==> src/rtl/alu_lockstep_sched_pkg.sv <==
// Shared definitions for the lockstep ALU scheduler: op encodings and FSM states.
package alu_lockstep_sched_pkg;

  localparam logic [1:0] OP_ADD = 2'b00;
  localparam logic [1:0] OP_SUB = 2'b01;
  localparam logic [1:0] OP_AND = 2'b10;
  localparam logic [1:0] OP_OR  = 2'b11;

  typedef enum logic [1:0] {
    IDLE = 2'b00,
    EXEC = 2'b01,
    RESP = 2'b10
  } state_t;

endpackage

==> src/rtl/alu_lockstep_sched_rr_arb2.sv <==
// Two-way round-robin arbiter; the pointer moves only when a grant is issued,
// and a grant is only issued to a valid requester, so every grant is a handshake.
module rr_arb2 (
  input  logic       i_clk,
  input  logic       i_rst,
  input  logic       i_en,
  input  logic [1:0] i_req,
  output logic [1:0] o_grant
);

  logic r_prio;  // 0: req0 preferred on contention, 1: req1 preferred

  // Grant selection: only while enabled, contention resolved by the pointer.
  always_comb begin
    o_grant = 2'b00;
    if (!i_en) begin
      o_grant = 2'b00;
    end else if (i_req == 2'b11) begin
      o_grant = r_prio ? 2'b10 : 2'b01;
    end else begin
      o_grant = i_req;
    end
  end

  // Pointer update: favour the requester that was not just served.
  always_ff @(posedge i_clk or posedge i_rst) begin
    if (i_rst) begin
      r_prio <= 1'b0;
    end else if (|o_grant) begin
      r_prio <= o_grant[0];
    end else begin
      r_prio <= r_prio;
    end
  end

endmodule

==> src/rtl/alu_lockstep_sched.sv <==
// Scheduler for a dual-redundant ALU pair: arbitrates two requesters, issues each op
// to both copies, retries on result mismatch and reports/logs persistent faults.
module alu_lockstep_sched
  import alu_lockstep_sched_pkg::*;
#(
  parameter int DATA_W    = 8,
  parameter int MAX_RETRY = 2,
  parameter int CNT_W     = 8
) (
  input  logic              i_clk,
  input  logic              i_rst,
  input  logic              i_req0_valid,
  output logic              o_req0_ready,
  input  logic [DATA_W-1:0] i_req0_a,
  input  logic [DATA_W-1:0] i_req0_b,
  input  logic [1:0]        i_req0_sel,
  input  logic              i_req1_valid,
  output logic              o_req1_ready,
  input  logic [DATA_W-1:0] i_req1_a,
  input  logic [DATA_W-1:0] i_req1_b,
  input  logic [1:0]        i_req1_sel,
  output logic              o_rsp_valid,
  input  logic              i_rsp_ready,
  output logic              o_rsp_id,
  output logic [DATA_W-1:0] o_rsp_data,
  output logic              o_rsp_carry,
  output logic              o_rsp_err,
  output logic [DATA_W-1:0] o_alu_a0,
  output logic [DATA_W-1:0] o_alu_b0,
  output logic [DATA_W-1:0] o_alu_a1,
  output logic [DATA_W-1:0] o_alu_b1,
  output logic [1:0]        o_alu_sel1,
  output logic [1:0]        o_alu_sel2,
  input  logic [DATA_W-1:0] i_alu_out1,
  input  logic [DATA_W-1:0] i_alu_out2,
  input  logic              i_alu_carry1,
  input  logic              i_alu_carry2,
  output logic              o_fault_sticky,
  input  logic              i_fault_clr,
  output logic [CNT_W-1:0]  o_fault_count
);

  localparam int RW = (MAX_RETRY > 0) ? $clog2(MAX_RETRY + 1) : 1;

  state_t            r_state;
  logic [DATA_W-1:0] r_a;
  logic [DATA_W-1:0] r_b;
  logic [1:0]        r_sel;
  logic              r_id;
  logic [RW-1:0]     r_retry;
  logic              r_rsp_valid;
  logic              r_rsp_id;
  logic [DATA_W-1:0] r_rsp_data;
  logic              r_rsp_carry;
  logic              r_rsp_err;
  logic              r_fault_sticky;
  logic [CNT_W-1:0]  r_fault_count;

  logic [1:0] w_grant;
  logic       w_mismatch;
  logic       w_retry_done;
  logic       w_err_now;

  rr_arb2 u_arb (
    .i_clk   (i_clk),
    .i_rst   (i_rst),
    .i_en    (r_state == IDLE),
    .i_req   ({i_req1_valid, i_req0_valid}),
    .o_grant (w_grant)
  );

  assign w_mismatch   = {i_alu_carry1, i_alu_out1} != {i_alu_carry2, i_alu_out2};
  assign w_retry_done = (r_retry == RW'(MAX_RETRY));
  assign w_err_now    = (r_state == EXEC) && w_mismatch && w_retry_done;

  // Op sequencing: capture on grant, execute/compare with retries, hold response.
  always_ff @(posedge i_clk or posedge i_rst) begin
    if (i_rst) begin
      r_state     <= IDLE;
      r_a         <= '0;
      r_b         <= '0;
      r_sel       <= 2'b00;
      r_id        <= 1'b0;
      r_retry     <= '0;
      r_rsp_valid <= 1'b0;
      r_rsp_id    <= 1'b0;
      r_rsp_data  <= '0;
      r_rsp_carry <= 1'b0;
      r_rsp_err   <= 1'b0;
    end else begin
      case (r_state)
        IDLE: begin
          if (|w_grant) begin
            r_id    <= w_grant[1];
            r_a     <= w_grant[1] ? i_req1_a   : i_req0_a;
            r_b     <= w_grant[1] ? i_req1_b   : i_req0_b;
            r_sel   <= w_grant[1] ? i_req1_sel : i_req0_sel;
            r_retry <= '0;
            r_state <= EXEC;
          end else begin
            r_state <= IDLE;
          end
        end
        EXEC: begin
          if (!w_mismatch || w_retry_done) begin
            r_state     <= RESP;
            r_rsp_valid <= 1'b1;
            r_rsp_id    <= r_id;
            r_rsp_data  <= i_alu_out1;
            r_rsp_carry <= i_alu_carry1;
            r_rsp_err   <= w_mismatch;
          end else begin
            r_retry <= r_retry + RW'(1);
          end
        end
        RESP: begin
          if (i_rsp_ready) begin
            r_rsp_valid <= 1'b0;
            r_state     <= IDLE;
          end else begin
            r_state <= RESP;
          end
        end
        default: begin
          r_state     <= IDLE;
          r_rsp_valid <= 1'b0;
        end
      endcase
    end
  end

  // Fault log: a new error outranks a simultaneous clear.
  always_ff @(posedge i_clk or posedge i_rst) begin
    if (i_rst) begin
      r_fault_sticky <= 1'b0;
      r_fault_count  <= '0;
    end else if (w_err_now) begin
      r_fault_sticky <= 1'b1;
      if (i_fault_clr) begin
        r_fault_count <= CNT_W'(1);
      end else if (r_fault_count != {CNT_W{1'b1}}) begin
        r_fault_count <= r_fault_count + CNT_W'(1);
      end else begin
        r_fault_count <= r_fault_count;
      end
    end else if (i_fault_clr) begin
      r_fault_sticky <= 1'b0;
      r_fault_count  <= '0;
    end else begin
      r_fault_sticky <= r_fault_sticky;
      r_fault_count  <= r_fault_count;
    end
  end

  assign o_req0_ready   = w_grant[0];
  assign o_req1_ready   = w_grant[1];
  assign o_rsp_valid    = r_rsp_valid;
  assign o_rsp_id       = r_rsp_id;
  assign o_rsp_data     = r_rsp_data;
  assign o_rsp_carry    = r_rsp_carry;
  assign o_rsp_err      = r_rsp_err;
  assign o_alu_a0       = r_a;
  assign o_alu_b0       = r_b;
  assign o_alu_a1       = r_a;
  assign o_alu_b1       = r_b;
  assign o_alu_sel1     = r_sel;
  assign o_alu_sel2     = r_sel;
  assign o_fault_sticky = r_fault_sticky;
  assign o_fault_count  = r_fault_count;

endmodule

==> config.mk <==
export PLATFORM = ihp-sg13g2
export DESIGN_NAME = alu_lockstep_sched
export DESIGN_NICKNAME = d
export VERILOG_FILES = /design/src/rtl/alu_lockstep_sched_pkg.sv /design/src/rtl/alu_lockstep_sched_rr_arb2.sv /design/src/rtl/alu_lockstep_sched.sv
export SDC_FILE = /design/constraint.sdc
export NUM_CORES = 1
export LEC_CHECK = 0
export ABC_AREA = 0
export BUFFER_PORTS_ARGS = -buffer_cell sg13g2_buf_4
export CAP_MARGIN = 5
export CORE_AREA = 25 25 118 121
export DETAILED_ROUTE_END_ITERATION = 7
export DIE_AREA = 0 0 143 146
export PLACE_DENSITY = 0.92
export REMOVE_ABC_BUFFERS = 1
export SYNTH_ARGS = -nofsm -noshare
export SYNTH_HDL_FRONTEND = slang
export SYNTH_SLANG_ARGS = --single-unit
==> constraint.sdc <==
create_clock -name i_clk -period 2.28 [get_ports i_clk]
set_input_delay 0.114 -clock i_clk [delete_from_list [all_inputs] [get_ports i_clk]]
set_output_delay 0.114 -clock i_clk [all_outputs]
set_load 0.03 [all_outputs]
==> ihp-sg13g2_excerpts/config.mk <==
# Excerpt of ihp-sg13g2/config.mk
# A value set with ?= is a default, which the design's own settings replace.
export DONT_USE_CELLS += \
sg13g2_lgcp_1 \
sg13g2_sighold \
sg13g2_slgcp_1 \
sg13g2_dfrbp_2
export CORE_MARGIN ?= 17.5
export PLACE_DENSITY ?= 0.65
export MIN_ROUTING_LAYER    ?= Metal2
export MAX_ROUTING_LAYER    ?= Metal5
==> ihp-sg13g2_excerpts/tech.lef <==
# Excerpt of ihp-sg13g2/lef/sg13g2_tech.lef
LAYER Metal1
  TYPE ROUTING ;
  DIRECTION HORIZONTAL ;
  PITCH 0.42 ;
  WIDTH 0.16 ;
END Metal1
LAYER Metal2
  TYPE ROUTING ;
  DIRECTION VERTICAL ;
  PITCH 0.48 ;
  WIDTH 0.20 ;
END Metal2
LAYER Metal3
  TYPE ROUTING ;
  DIRECTION HORIZONTAL ;
  PITCH 0.42 ;
  WIDTH 0.20 ;
END Metal3
LAYER Metal4
  TYPE ROUTING ;
  DIRECTION VERTICAL ;
  PITCH 0.48 ;
  WIDTH 0.20 ;
END Metal4
LAYER Metal5
  TYPE ROUTING ;
  DIRECTION HORIZONTAL ;
  PITCH 0.42 ;
  WIDTH 0.20 ;
END Metal5
# Excerpt of ihp-sg13g2/lef/sg13g2_stdcell.lef
SITE CoreSite
  CLASS CORE ;
  SIZE 0.48 BY 3.78 ;
END CoreSite
==> ihp-sg13g2_excerpts/setRC.tcl <==
# Excerpt of ihp-sg13g2/setRC.tcl
# kohm/um and pF/um, for estimates until the routed wires are extracted.
set_layer_rc -layer Metal2 -resistance 2.53519E-03 -capacitance 1.69121E-04
set_layer_rc -layer Metal3 -resistance 1.54329E-03 -capacitance 1.82832E-04
set_layer_rc -layer Metal4 -resistance 6.31424E-04 -capacitance 1.66454E-04
set_layer_rc -layer Metal5 -resistance 6.84051E-04 -capacitance 8.57431E-05
set_wire_rc -signal -resistance 2.07259E-03 -capacitance 1.73072E-04
set_wire_rc -clock -resistance 2.48603E-03 -capacitance 1.44812E-04
==> ihp-sg13g2_excerpts/cells.lib <==
/* Excerpt of the cell library that the flow read, with its values unchanged. Cells: for some kinds
   of gate, the type with the most total area after synthesis of the first run. It also covers part
   of the worst setup path after layout of the first run. Some of that path's arcs have their delay
   table, in full. The other tables are samples, cut to their first index points. Everything else is
   left out. */
/* ihp-sg13g2/lib/sg13g2_stdcell_typ_1p20V_25C.lib */
library (sg13g2_stdcell_typ_1p20V_25C) {
  delay_model : table_lookup;
  capacitive_load_unit (1,pf);
  leakage_power_unit : "1pW";
  time_unit : "1ns";
  voltage_unit : "1V";
  nom_temperature : 25;
  nom_voltage : 1.2;
  operating_conditions (sg13g2_stdcell_typ_1p20V_25C) {
    process : 1;
    temperature : 25;
    voltage : 1.2;
  }
  lu_table_template (TIMING_DELAY_7x7ds1) {
    variable_1 : input_net_transition;
    variable_2 : total_output_net_capacitance;
  }
  power_lut_template (passive_POWER_7x1ds1) {
    variable_1 : input_transition_time;
  }
  cell (sg13g2_a21oi_1) {
    area : 9.072;
    cell_leakage_power : 114.477;
    pin (Y) {
      direction : "output";
      function : "!((A1*A2)+B1)";
    }
    pin (A1) {
      direction : "input";
      capacitance : 0.00301392;
    }
    pin (A2) {
      direction : "input";
      capacitance : 0.00304949;
    }
    pin (B1) {
      direction : "input";
      capacitance : 0.00287829;
    }
  }
  cell (sg13g2_buf_1) {
    area : 7.2576;
    pin (X) {
      direction : "output";
      function : "A";
      timing () {
        related_pin : "A";
        timing_sense : positive_unate;
        timing_type : combinational;
        cell_rise (TIMING_DELAY_7x7ds1) {
          index_1 ("0.0186, 0.0966, 0.174, 0.3294, 0.6408, 1.263, 2.5074");
          index_2 ("0.001, 0.0234, 0.039, 0.0648, 0.108, 0.18, 0.3");
          values ( \
            "0.0497009, 0.115315, 0.158891, 0.230819, 0.350969, 0.551218, 0.884669", \
            "0.0829743, 0.149228, 0.192875, 0.26469, 0.385024, 0.585176, 0.91895", \
            "0.103788, 0.170779, 0.214343, 0.286279, 0.406452, 0.606907, 0.940268", \
            "0.132908, 0.202704, 0.246186, 0.317797, 0.437829, 0.63809, 0.971759", \
            "0.172056, 0.249008, 0.292117, 0.363637, 0.483223, 0.683356, 1.01661", \
            "0.224761, 0.315172, 0.358203, 0.429152, 0.5489, 0.747993, 1.08054", \
            "0.295565, 0.406667, 0.45348, 0.525325, 0.64542, 0.845755, 1.1786" \
          );
        }
      }
    }
    pin (A) {
      direction : "input";
      capacitance : 0.00226339;
    }
  }
  cell (sg13g2_dfrbpq_1) {
    area : 48.9888;
    cell_leakage_power : 510.516;
    pin (Q) {
      direction : "output";
      function : "IQ";
    }
    pin (CLK) {
      direction : "input";
      capacitance : 0.00276968;
      internal_power () {
        rise_power (passive_POWER_7x1ds1) {
          index_1 ("0.0186, 0.0966, 0.174");
          values ( \
            "0.0110468, 0.0106605, 0.0106869" \
          );
        }
      }
    }
    pin (D) {
      direction : "input";
      capacitance : 0.00141962;
    }
    pin (RESET_B) {
      direction : "input";
      capacitance : 0.00508666;
    }
    ff (IQ,IQN) {
      clear : "RESET_B'";
      clocked_on : "CLK";
      next_state : "D";
    }
  }
  cell (sg13g2_mux2_1) {
    area : 18.144;
    cell_leakage_power : 246.339;
    pin (X) {
      direction : "output";
      function : "(!S*A0)+(S*A1)";
    }
    pin (A0) {
      direction : "input";
      capacitance : 0.00278055;
    }
    pin (A1) {
      direction : "input";
      capacitance : 0.00288461;
    }
    pin (S) {
      direction : "input";
      capacitance : 0.00505031;
    }
  }
  cell (sg13g2_nand3_1) {
    area : 9.072;
    pin (Y) {
      direction : "output";
      function : "!(A*B*C)";
      timing () {
        related_pin : "C";
        timing_sense : negative_unate;
        timing_type : combinational;
        cell_fall (TIMING_DELAY_7x7ds1) {
          index_1 ("0.0186, 0.0966, 0.174, 0.3294, 0.6408, 1.263, 2.5074");
          index_2 ("0.001, 0.0234, 0.039, 0.0648, 0.108, 0.18, 0.3");
          values ( \
            "0.0571511, 0.192513, 0.285443, 0.439264, 0.696317, 1.12471, 1.839", \
            "0.0828929, 0.223763, 0.317191, 0.471129, 0.728545, 1.15743, 1.87152", \
            "0.099889, 0.250183, 0.344842, 0.499122, 0.756678, 1.18554, 1.8998", \
            "0.123249, 0.295429, 0.395541, 0.55316, 0.811579, 1.24064, 1.95658", \
            "0.153729, 0.37037, 0.482429, 0.65214, 0.919915, 1.35218, 2.06685", \
            "0.191117, 0.4857, 0.621321, 0.817591, 1.11162, 1.56554, 2.29138", \
            "0.248953, 0.650458, 0.832689, 1.07665, 1.42319, 1.93123, 2.70611" \
          );
        }
      }
    }
    pin (A) {
      direction : "input";
      capacitance : 0.00287977;
    }
    pin (B) {
      direction : "input";
      capacitance : 0.00300949;
    }
    pin (C) {
      direction : "input";
      capacitance : 0.00297917;
    }
  }
  cell (sg13g2_o21ai_1) {
    area : 9.072;
    cell_leakage_power : 126.64;
    pin (Y) {
      direction : "output";
      function : "!((A1+A2)*B1)";
    }
    pin (A1) {
      direction : "input";
      capacitance : 0.00337155;
    }
    pin (A2) {
      direction : "input";
      capacitance : 0.0033406;
    }
    pin (B1) {
      direction : "input";
      capacitance : 0.00320963;
    }
  }
}
==> Use of the excerpt's cells after synthesis of the first run <==
{ "synth_cells_by_type": {"columns": ["lib_cell", "count", "area_um2"], "rows": [
  ["dfrbpq_1", 45, 2204.5],
  ["mux2_1", 15, 272.2],
  ["o21ai_1", 23, 208.7],
  ["a21oi_1", 22, 199.6],
  ["buf_1", 27, 196.0],
  ["nand3_1", 5, 45.4],
  ["other types (22)", 110, 1052.4],
  ["all cells", 247, 4178.6]
]} }

==> Cell delays on the worst setup path of the routed design of the first run <==
With extracted wires. A load is pins plus wire; the timer also models wire resistance, so a delay can differ from the table's value at that load.
{ "layout_path_start": {"path_type": "reg-to-output", "launch_clock_arrival_ns": 0.2338} }
{ "layout_path_arcs": {"columns": ["lib_cell", "pins", "edge_in_out", "wire_delay_in_ns", "input_slew_ns", "fanout", "load_pF", "cell_delay_ns", "t_out_ns"], "rows": [
  ["dfrbpq_1", "CLK to Q", "rise to fall", 0.0000, 0.0489, 4, 0.0172, 0.2084, 0.4422],
  ["nor2_1", "A to Y", "fall to rise", 0.0001, 0.0605, 3, 0.0128, 0.1256, 0.5679],
  ["nand3_1", "C to Y", "rise to fall", 0.0002, 0.1233, 3, 0.0122, 0.1606, 0.7287],
  ["inv_1", "A to Y", "fall to rise", 0.0002, 0.1247, 7, 0.0290, 0.1560, 0.8849],
  ["buf_1", "A to X", "rise to rise", 0.0002, 0.1345, 7, 0.0301, 0.1784, 1.0635],
  ["buf_1", "A to X", "rise to rise", 0.0004, 0.1289, 5, 0.0207, 0.1501, 1.2140],
  ["buf_4", "A to X", "rise to rise", 0.0002, 0.0927, 1, 0.0341, 0.1376, 1.3518]
]} }
{ "layout_capture": {"arrival_ns": 1.3524, "t_required_ns": 2.1660, "slack_ns": 0.8136} }

==> qor.yml, run 1 <==
detailed_routing:
  drt_first_pass_iters: 4
  wl_um: 10700
  initialDrtViolationCount: 152
  routedWlPerCell_um: 29.1
  ant_nets: 0
  drc: 0
  via_count: 2044
  viasPerCell: 5.55
global_route:
  grt.overflow.total: 0
  grt_pass1_vias: 2157
  grt_pass1_wl_um: 15900
  antenna_found_initial: 0
  grt.metal2_usage: 0.180
  grt-busiest-layer: "Metal2"
  grt_usage: 0.0715
  grt_use_metal3: 0.112
  grt_max_degree: 9
  metal4_usage: 0.000877
power:
  powerDensity_nw_per_um2: 583
  peakVddDrop_v: 0.00686
  cellLeakagePower_nw: 221
synthesis:
  ys_seq_elements: 45
  syn_inst: 247
  synth.avg_cell_area_um2: 16.9
  yosys.area.top_type: "dfrbpq_1"
  synth_cell_types: 28
  synth_top_area_share: 0.528
  ys_top_cells_by_area: "dfrbpq_1 53%, mux2_1 6.5%, o21ai_1 5.0%"
  synth_warnings: 1
  ys_seq_area_frac: 0.528
  syn_area_um2: 4180
  synth_flop_cell: "dfrbpq_1"
cells_and_area:
  syn_to_final_growth_pct: 42.4
  num_antenna_cells: 0
  drive_gt1_frac: 0.364
  fillers: 427
  mostFrequentLayoutCells: "127 x buf_4, 45 x dfrbpq_1, 25 x nand2_1"
  fin_nets: 427
  layout_commonest_cell: "buf_4"
  fin_util: 0.683
worst_hold_path:
  hold_class: "in -> reg"
critical_path:
  cpMaxStageDelayCell: "dfrbpq_1"
  r2r_slack_ns: 0.84
  path_max_fanout: 7
  slowest_delay_ns: 0.21
  end_kind: "primary output"
  critPathLaunchType: "flop"
  path_cells: "nor2_1, nand3_1, inv_1, buf_1, buf_1, buf_4"
  crit_type: "reg -> out"
  cp.arrival_ns: 1.35
  required_ns: 2.17
  path_common_cell: "buf_1"
clock_tree:
  clock_latency_ns: 0.23
  numCtsBuffers: 9
  cts_resized: 0
  cts-root-buf: "buf_4"
  ctsHtreeMaxLevel: 3
  postCtsSetupRepairBufs: 0
  clock_path_buffers: 2
  clkSinkCount: 45
  ctsHoldBuffers: 0
  path_clk_slew_ns: 0.05
  tritoncts: "done"
floorplanning:
  chipHeight_um: 146
  die_w_um: 143
  dieArea_um2: 20900
  rows: 25
  core_region_area_um2: 8710
  start_util: 0.480
  taps: 0
  io_pins: 119
timing:
  slew_violations: 0
  skew_ns: 0.00686
  min_period_ns: 1.47
  setup_violations: 0
  hold_viol: 0
  post-route-period-util: 0.643
  rsz0062_at_grt: "no"
  max_freq_ghz: 0.682
  tightest_slew_ns: 0.244
  drv_fanout: 0
  tns_ns: 0
  fin_ws_ns: 0.814
  slew-limit-headroom: 0.903
job:
  maxCapViolCount: 0
placement:
  detailedPlace.worstSlack_ns: 0.858
  place_congestion: 0.580
  port_buffers: 118
  dp_hpwl_um: 9110
outcome:
  status: "complete, no violations"
-- final timing paths --
kind,startpoint,end,cells past startpoint
max in group asynchronous,i_rst,o_alu_b0[0]$_DFFE_PP0P_,5
max reg2reg,r_state[0]$_DFFE_PP0P_,o_alu_a0[4]$_DFFE_PP0P_,8
min reg2reg,o_fault_sticky$_DFFE_PP0P_,o_fault_sticky$_DFFE_PP0P_,2
min,i_req1_b[4],o_alu_b0[4]$_DFFE_PP0P_,3
max,r_state[0]$_DFFE_PP0P_,o_req1_ready,6
min in group asynchronous,i_rst,r_id$_DFFE_PP0P_,2
-- cell type report --
type	count	area [µm²]	area share
Clock buffer	9	131	0.0220
Clock inverter	3	16.3	0.00274
Inverter	7	38.1	0.00640
Multi-Input combinational cell	165	1690	0.285
Sequential cell	45	2200	0.371
Timing Repair Buffer	139	1870	0.314
-- power by group --
part           internal [mW]  switching (mW)  total (mW)
registers               1.51           0.154        1.66
clock network          0.149           0.179       0.328
logic                  0.683           0.792        1.48
total                   2.34            1.12        3.47
-- flip-flops by register name, indices dropped and copies added, names as in the netlist --
| signal | count |
|---|---|
| u_arb.r_prio | 1 |
| o_fault_sticky | 1 |
| o_fault_count | 8 |
| o_rsp_carry | 1 |
| o_alu_b0 | 8 |
| o_alu_a0 | 8 |
| o_rsp_id | 1 |
| r_retry | 2 |
| o_alu_sel1 | 2 |
| r_state | 2 |
| o_rsp_err | 1 |
| o_rsp_data | 8 |
| r_id | 1 |
| o_rsp_valid | 1 |
-- stage by stage --
step / total power, mW / area [µm²] / std cells / hold WS [ns]
finish: 3.47 / 5950 / 368 / 0.0331
global route: 3.64 / 5950 / 368 / 0.0198
CTS: 3.49 / 5950 / 368 / 0.0259
detailed placement: 3.17 / 5800 / 356 / 0.278
global placement: 3.12 / 5800 / 356 / 0.274
floorplan: 2.42 / 3940 / 217 / 0.167
-- cells in the mapped netlist, types with 2 or more instances --
cell type,instances
dfrbpq_1,45
buf_1,27
nand2_1,25
o21ai_1,23
a21oi_1,22
and2_1,20
mux2_1,15
nor2_1,14
xor2_1,9
inv_1,7
a21o_1,5
nand3_1,5
nand4_1,5
nor3_1,5
nor2b_1,4
and3_1,2
nand2b_2,2
nor4_1,2
-- per-layer routing --
metal   share of wire  wire, µm  vias to the layer above
Metal1              -         -                     1092
Metal3           0.45      4850                       33
Metal2           0.53      5690                      919
Metal4          0.017       180                        0
Metal5              0         0                        -
-- cell families (layout without fill, tap and decap cells) --
family	Yosys count	in the layout	synth area share
multiplexers	15	15	0.0651
flip-flops	45	45	0.528
buffers and inverters	37	158	0.0673
AO/OA/AOI/OAI	51	51	0.116
AND/OR/NAND/NOR	90	90	0.192
XOR/XNOR	9	9	0.0313
-- worst max-delay path, delay by kind of cell, from the launching register on --
kind	cells	cell delay [ns]
AND/OR/NAND/NOR	2	0.29
flip-flops	1	0.21
buffers and inverters	4	0.63
Power figures use the tool's default switching activity.
==> inputs of run 2 (changes only) <==
ABC_AREA = 1   (was 0)
CORE_AREA = 25 25 125 128   (was 25 25 118 121)
DIE_AREA = 0 0 150 153   (was 0 0 143 146)
PLACE_DENSITY = 0.84   (was 0.92)
clock period = 1.3 ns   (was 2.28 ns; I/O delays follow)
==> run 2 against run 1 <==
Against the previous run: critical path depth grew 1; hold slack lost 0.017 ns; global-route usage shrank 0.51 points; utilization shrank 6.6 points; non-clock buffer count grew 9; register-to-register slack lost 0.67 ns; clock skew shrank 0.0043 ns; combinational power grew 78%; via count grew 3.3%; largest cell class unchanged; largest power group unchanged; highest routed layer is now Metal5.
==> qor.yml, run 2 <==
outcome:
  status: "complete, no violations"
global_route:
  grt.overflow.total: 0  # unchanged
  grt_pass1_wl_um: 16400  # +2.9%
  grt_usage: 0.0664  # -0.00514
  grt_max_degree: 9  # unchanged
  antenna_found_initial: 0  # unchanged
  grt_pass1_vias: 2363  # +9.6%
synthesis:
  synth_cell_types: 21  # -25%
  yosys-top-cells-count: "61 x nand2_1, 45 x dfrbpq_1, 32 x o21ai_1"
  yosys.area.top_type: "dfrbpq_1"
  synth_top_area_share: 0.533  # +0.00556
  synth.avg_cell_area_um2: 14.9  # -12%
  syn_inst: 277  # +12%
  yosysMostFrequentCell: "nand2_1"
  ys_seq_elements: 45  # unchanged
  syn_area_um2: 4140  # -1.0%
  ys_seq_area_frac: 0.533  # +0.00556
  synth_flop_cell: "dfrbpq_1"
  synth_warnings: 1  # unchanged
  ys_top_cells_by_area: "dfrbpq_1 53%, nand2_1 11%, o21ai_1 7.0%"
floorplanning:
  chipHeight_um: 153  # +4.8%
  start_util: 0.423  # -0.0563
  core_region_area_um2: 9770  # +12%
  dieArea_um2: 23000  # +9.9%
  io_pins: 119  # unchanged
  rows: 26  # +4.0%
  die_w_um: 150  # +4.9%
  taps: 0  # unchanged
placement:
  port_buffers: 118  # unchanged
  dp_hpwl_um: 9180  # +0.87%
  detailedPlace.worstSlack_ns: 0.145  # -0.712 ns
  place_congestion: 0.618  # +6.6%
detailed_routing:
  wl_um: 10700  # +0.12%
  drt_first_pass_iters: 4  # unchanged
  initialDrtViolationCount: 94  # -38%
  routedWlPerCell_um: 26.2  # -9.9%
  drc: 0  # unchanged
  viasPerCell: 5.16  # -7.1%
  via_count: 2111  # +3.3%
  ant_nets: 0  # unchanged
critical_path:
  path_cells: "nor2_1, and2_1, nand2_1, inv_1, buf_1, buf_4, buf_4"
  critPathLaunchType: "flop"
  required_ns: 1.24  # -0.93 ns
  slowest_delay_ns: 0.21  # about the same
  path_max_fanout: 8  # +1
  cp.arrival_ns: 1.13  # -0.22 ns
  path_common_cell: "buf_4"
  crit_type: "reg -> out"
  end_kind: "primary output"
  cpMaxStageDelayCell: "dfrbpq_1"
timing:
  slew-limit-headroom: 0.900  # -0.00282
  hold_viol: 0  # unchanged
  whs_ns: 0.0161  # -0.0169 ns
  skew_ns: 0.00255  # -0.00431 ns
  setup_violations: 0  # unchanged
  min_period_ns: 1.20
  fin_ws_ns: 0.101  # -0.713 ns
  rsz0062_at_grt: "yes"
  max_freq_ghz: 0.834
  drv_fanout: 0  # unchanged
  tightest_slew_ns: 0.251  # +0.00707 ns
  slew_violations: 0  # unchanged
  post-route-period-util: 0.922
cells_and_area:
  drive_gt1_frac: 0.337  # -0.0267
  mostFrequentLayoutCells: "128 x buf_4, 61 x nand2_1, 45 x dfrbpq_1"
  fillers: 525  # +23%
  fin_nets: 468  # +9.6%
  layout_commonest_cell: "buf_4"
  num_antenna_cells: 0  # unchanged
  syn_to_final_growth_pct: 45.8
clock_tree:
  clock_latency_ns: 0.23  # about the same
  ctsHtreeMaxLevel: 3  # unchanged
  postCtsSetupRepairBufs: 0  # unchanged
  clkSinkCount: 45  # unchanged
  cts-root-buf: "buf_4"
  clock_path_buffers: 2  # unchanged
  tritoncts: "done"
  path_clk_slew_ns: 0.04  # about the same
  numCtsBuffers: 9  # unchanged
power:
  powerDensity_nw_per_um2: 1010  # +74%
  peakVddDrop_v: 0.0180  # +160%
  cellLeakagePower_nw: 280  # +27%
  power_mw: 6.11  # +76%
worst_hold_path:
  hold_class: "in -> reg"
job:
  maxCapViolCount: 0  # unchanged
-- run 2: changes by cell type in the layout (fill, tap and decap cells not counted), sizes merged, moves of 7 or more --
| cell | delta |
|---|---|
| and2 | -19 |
| nor2 | +11 |
| o21ai | +9 |
| inv | +15 |
| xnor2 | +8 |
| mux2 | -15 |
| nand2 | +38 |
| buf | +7 |
| nand3 | +10 |
-- run 2: worst paths after layout --
kind / to / from / slack [ns] / depth (start not counted)
max: o_req1_ready / r_state[1]$_DFFE_PP0P_ / 0.10 / 7
min: o_rsp_data[0]$_DFFE_PP0P_ / i_alu_out1[0] / 0.02 / 3
max reg2reg: o_alu_a0[5]$_DFFE_PP0P_ / r_state[1]$_DFFE_PP0P_ / 0.17 / 8
min reg2reg: o_rsp_id$_DFFE_PP0P_ / o_rsp_id$_DFFE_PP0P_ / 0.30 / 2
max in group asynchronous: o_rsp_data[4]$_DFFE_PP0P_ / i_rst / 0.76 / 4
min in group asynchronous: o_alu_sel1[1]$_DFFE_PP0P_ / i_rst / 0.17 / 2
-- run 2: metal layers --
metal   track usage  vias to the layer above  routed length [µm]
Metal3        0.129                       20                5850
Metal4            0                        2                 109
Metal2        0.137                      916                4770
Metal5            0                        -                   3
Metal1            -                     1173                   -
-- run 2: cell families after synthesis --
| family | count (synthesis) | synth area share |
|---|---|---|
| buffers and inverters | 50 | 0.0825 |
| DFF | 45 | 0.533 |
| AOI/OAI and AO/OA | 56 | 0.125 |
| and+or+nand+nor | 114 | 0.218 |
| xor gates and xnor gates | 12 | 0.0421 |
-- run 2: where the power goes --
part | switching, mW | internal [mW]
combinational | 1.52 | 1.11
clock | 0.296 | 0.261
sequential | 0.273 | 2.65
total | 2.09 | 4.02
-- run 2: worst max-delay path, delay by kind of cell, from the launching register on --
kind                   cells  cell delay [ns]
and+or+nand+nor            3             0.25
DFF                        1             0.21
buffers and inverters      4             0.46
-- run 2: timing repair --
item,CTS,global route
endpoints found under the hold margin,2,0
endpoints found under the setup margin,0,8
resized for setup,0,4
hold buffers,2,0
-- run 2: stage by stage --
step	TNS, ns	utilization	cell area, µm²	instances
global route	-0.0305	0.617	6030	409
global placement	0	0.598	5840	395
detailed placement	0	0.598	5840	395
floorplan	-7.84	-	3920	249
CTS	0	0.616	6010	409
finish	0	0.617	6030	409
-- run 2: final cells by class --
type / count / area (µm²) / area share
Sequential cell: 45 / 2200 / 0.366
Multi-Input combinational cell: 182 / 1590 / 0.264
Clock inverter: 3 / 16.3 / 0.00271
Inverter: 22 / 122 / 0.0202
Timing Repair Buffer: 148 / 1960 / 0.325
Clock buffer: 9 / 131 / 0.0217
==> inputs of run 3 (changes only) <==
SETUP_SLACK_MARGIN = 0.15   (was unset)
==> run 3 against run 2 <==
Against the previous run: routed wire length up 1.7%; sequential power about the same; first-iteration DRC count down 21%; non-clock buffer count up 2; register-to-register slack better by 0.10 ns; maximum frequency up 12%; critical path depth unchanged; power up 1.0%; sequential share of layout area down 0.34 points; global-route usage about the same; critical path type unchanged; largest cell class unchanged.
==> qor.yml, run 3 (synthesis results as in run 2) <==
timing:
  drv_fanout: 0  # unchanged
  rsz0062_at_grt: "no"
  skew_ns: 0.00251  # -0.0000385 ns
  tightest_slew_ns: 0.201  # -0.0505 ns
  post-route-period-util: 0.822  # -0.100
  slew_violations: 0  # unchanged
  tns_ns: 0  # unchanged
  setup_violations: 0  # unchanged
  min_period_ns: 1.07  # -0.130 ns
  hold_viol: 0  # unchanged
  slew-limit-headroom: 0.920  # +0.0201
  max_freq_ghz: 0.936  # +12%
floorplanning:
  io_pins: 119  # unchanged
  start_util: 0.423  # unchanged
  rows: 26  # unchanged
  dieArea_um2: 23000  # unchanged
  core_region_area_um2: 9770  # unchanged
  taps: 0  # unchanged
  chipHeight_um: 153  # unchanged
  die_w_um: 150  # unchanged
cells_and_area:
  multiInputGateArea_um2: 1600  # +0.46%
  fillers: 522  # -0.57%
  final_area_um2: 6090  # +1.1%
  mostFrequentLayoutCells: "129 x buf_4, 61 x nand2_1, 43 x dfrbpq_1"
  fin_util: 0.624  # +0.00687
  regArea_um2: 2210  # +0.16%
  fin_nets: 470  # +0.43%
  num_antenna_cells: 0  # unchanged
  layout_commonest_cell: "buf_4"
  syn_to_final_growth_pct: 47.4
  drive_gt1_frac: 0.355  # +0.0178
global_route:
  grt_usage: 0.0665  # +0.000131
  grt_max_degree: 9  # unchanged
  grt_pass1_vias: 2370  # +0.30%
  grt_pass1_wl_um: 16400  # +0.13%
  antenna_found_initial: 0  # unchanged
  grt.overflow.total: 0  # unchanged
power:
  p_comb_frac: 0.435  # +0.005
  powerDensity_nw_per_um2: 1010  # about the same
  p_int_mw: 4.07  # +1.0%
  pwr-share-clk: 0.090  # about the same
  switching_power_mw: 2.11  # +1.1%
  cellLeakagePower_nw: 278  # -0.94%
  seqPwrFrac: 0.475  # -0.003
  power_mw: 6.18  # +1.0%
  p_sw_frac: 0.342  # about the same
  peakVddDrop_v: 0.0184  # +2.4%
detailed_routing:
  initialDrtViolationCount: 74  # -21%
  drc: 0  # unchanged
  drt_first_pass_iters: 4  # unchanged
  ant_nets: 0  # unchanged
  viasPerCell: 5.17  # about the same
  routedWlPerCell_um: 26.5  # +1.2%
  via_count: 2123  # +0.57%
  wl_um: 10900  # +1.7%
clock_tree:
  cts-root-buf: "buf_4"
  tritoncts: "done"
  clock_latency_ns: 0.23  # about the same
  path_clk_slew_ns: 0.04  # about the same
  clkSinkCount: 45  # unchanged
  ctsHtreeMaxLevel: 3  # unchanged
  numCtsBuffers: 9  # unchanged
  clock_path_buffers: 2  # unchanged
placement:
  dp_hpwl_um: 9180  # unchanged
  place_congestion: 0.618  # unchanged
  postPlaceCellArea_um2: 5840  # unchanged
  port_buffers: 118  # unchanged
outcome:
  status: "complete, no violations"
critical_path:
  end_kind: "primary output"
  cp.depth: 7  # unchanged
  path_max_fanout: 8  # unchanged
  cp_top_family: "buffers and inverters"
  critPathLaunchType: "flop"
  path_common_cell: "buf_8"
  crit_buf_inv: 4  # unchanged
  slowest_delay_ns: 0.20  # about the same
  cp.arrival_ns: 1.00  # -0.13 ns
  crit_type: "reg -> out"
  path_cells: "nor2_2, and2_1, nand2_1, inv_2, buf_8, buf_4, buf_8"
  required_ns: 1.24  # about the same
  reg2reg_depth: 8  # unchanged
  cpMaxStageDelayCell: "dfrbpq_2"
job:
  maxCapViolCount: 0  # unchanged
worst_hold_path:
  hold_class: "in -> reg"
  min_path_cells: 3  # unchanged
-- run 3: path summary, 6_finish.rpt --
check	from	to	slack [ns]
worst max-delay path	r_state[0]$_DFFE_PP0P_	o_req1_ready	0.23
min in group asynchronous	i_rst	o_alu_sel1[1]$_DFFE_PP0P_	0.18
max in group asynchronous	i_rst	o_rsp_data[5]$_DFFE_PP0P_	0.76
worst min-delay path	i_alu_out1[0]	o_rsp_data[0]$_DFFE_PP0P_	0.02
worst max register to register	r_state[0]$_DFFE_PP0P_	o_alu_a0[5]$_DFFE_PP0P_	0.27
worst min register to register	o_rsp_id$_DFFE_PP0P_	o_rsp_id$_DFFE_PP0P_	0.29
-- run 3: area by class of cell --
type / count / area share
sequential: 45 / 0.362
timing repair buffer: 150 / 0.330
multi-input combinational: 182 / 0.263
clock buffer: 9 / 0.0214
inverter: 22 / 0.0205
clock inverter: 3 / 0.00268
-- run 3: metal layers --
metal / GRT usage / up-vias / wire [µm]
Metal2: 0.136 / 928 / 4880
Metal4: 0.000983 / 0 / 133
Metal5: 0 / - / 0
Metal3: 0.129 / 20 / 5900
Metal1: - / 1175 / -
-- run 3: timing repair --
item | in CTS | in global routing
setup endpoints to repair | 4 | 28
hold buffers | 2 | 0
gates resized for setup | 3 | 11
pin swaps | 0 | 2
cloned | 0 | 0
hold endpoints to repair | 2 | 0
setup buffers | 0 | 2
-- run 3: power by group through the flow --
stage	logic (mW)	registers (mW)	clock network, mW
3_3_place_gp	2.58	2.93	0
3_5_place_dp	2.65	2.95	0
5_1_grt	2.91	2.99	0.630
6_report	2.69	2.93	0.557
4_1_cts	2.66	2.93	0.573
2_1_floorplan	0.655	3.56	0
-- run 3: worst min-delay path, delay by kind of cell --
family,cells,cell delay (ns)
AO/OA/AOI/OAI,1,0.05
buffers and inverters,2,0.09
-- run 3: metrics by stage --
| stage | worst slack, ns | hold slack (ns) | std cells |
|---|---|---|---|
| floorplan | -0.438 | 0.121 | 249 |
| global placement | 0.241 | 0.206 | 395 |
| detailed placement | 0.145 | 0.208 | 395 |
| CTS | 0.109 | 0.00684 | 409 |
| global route | 0.145 | 0.00473 | 411 |
| finish | 0.232 | 0.0163 | 411 |
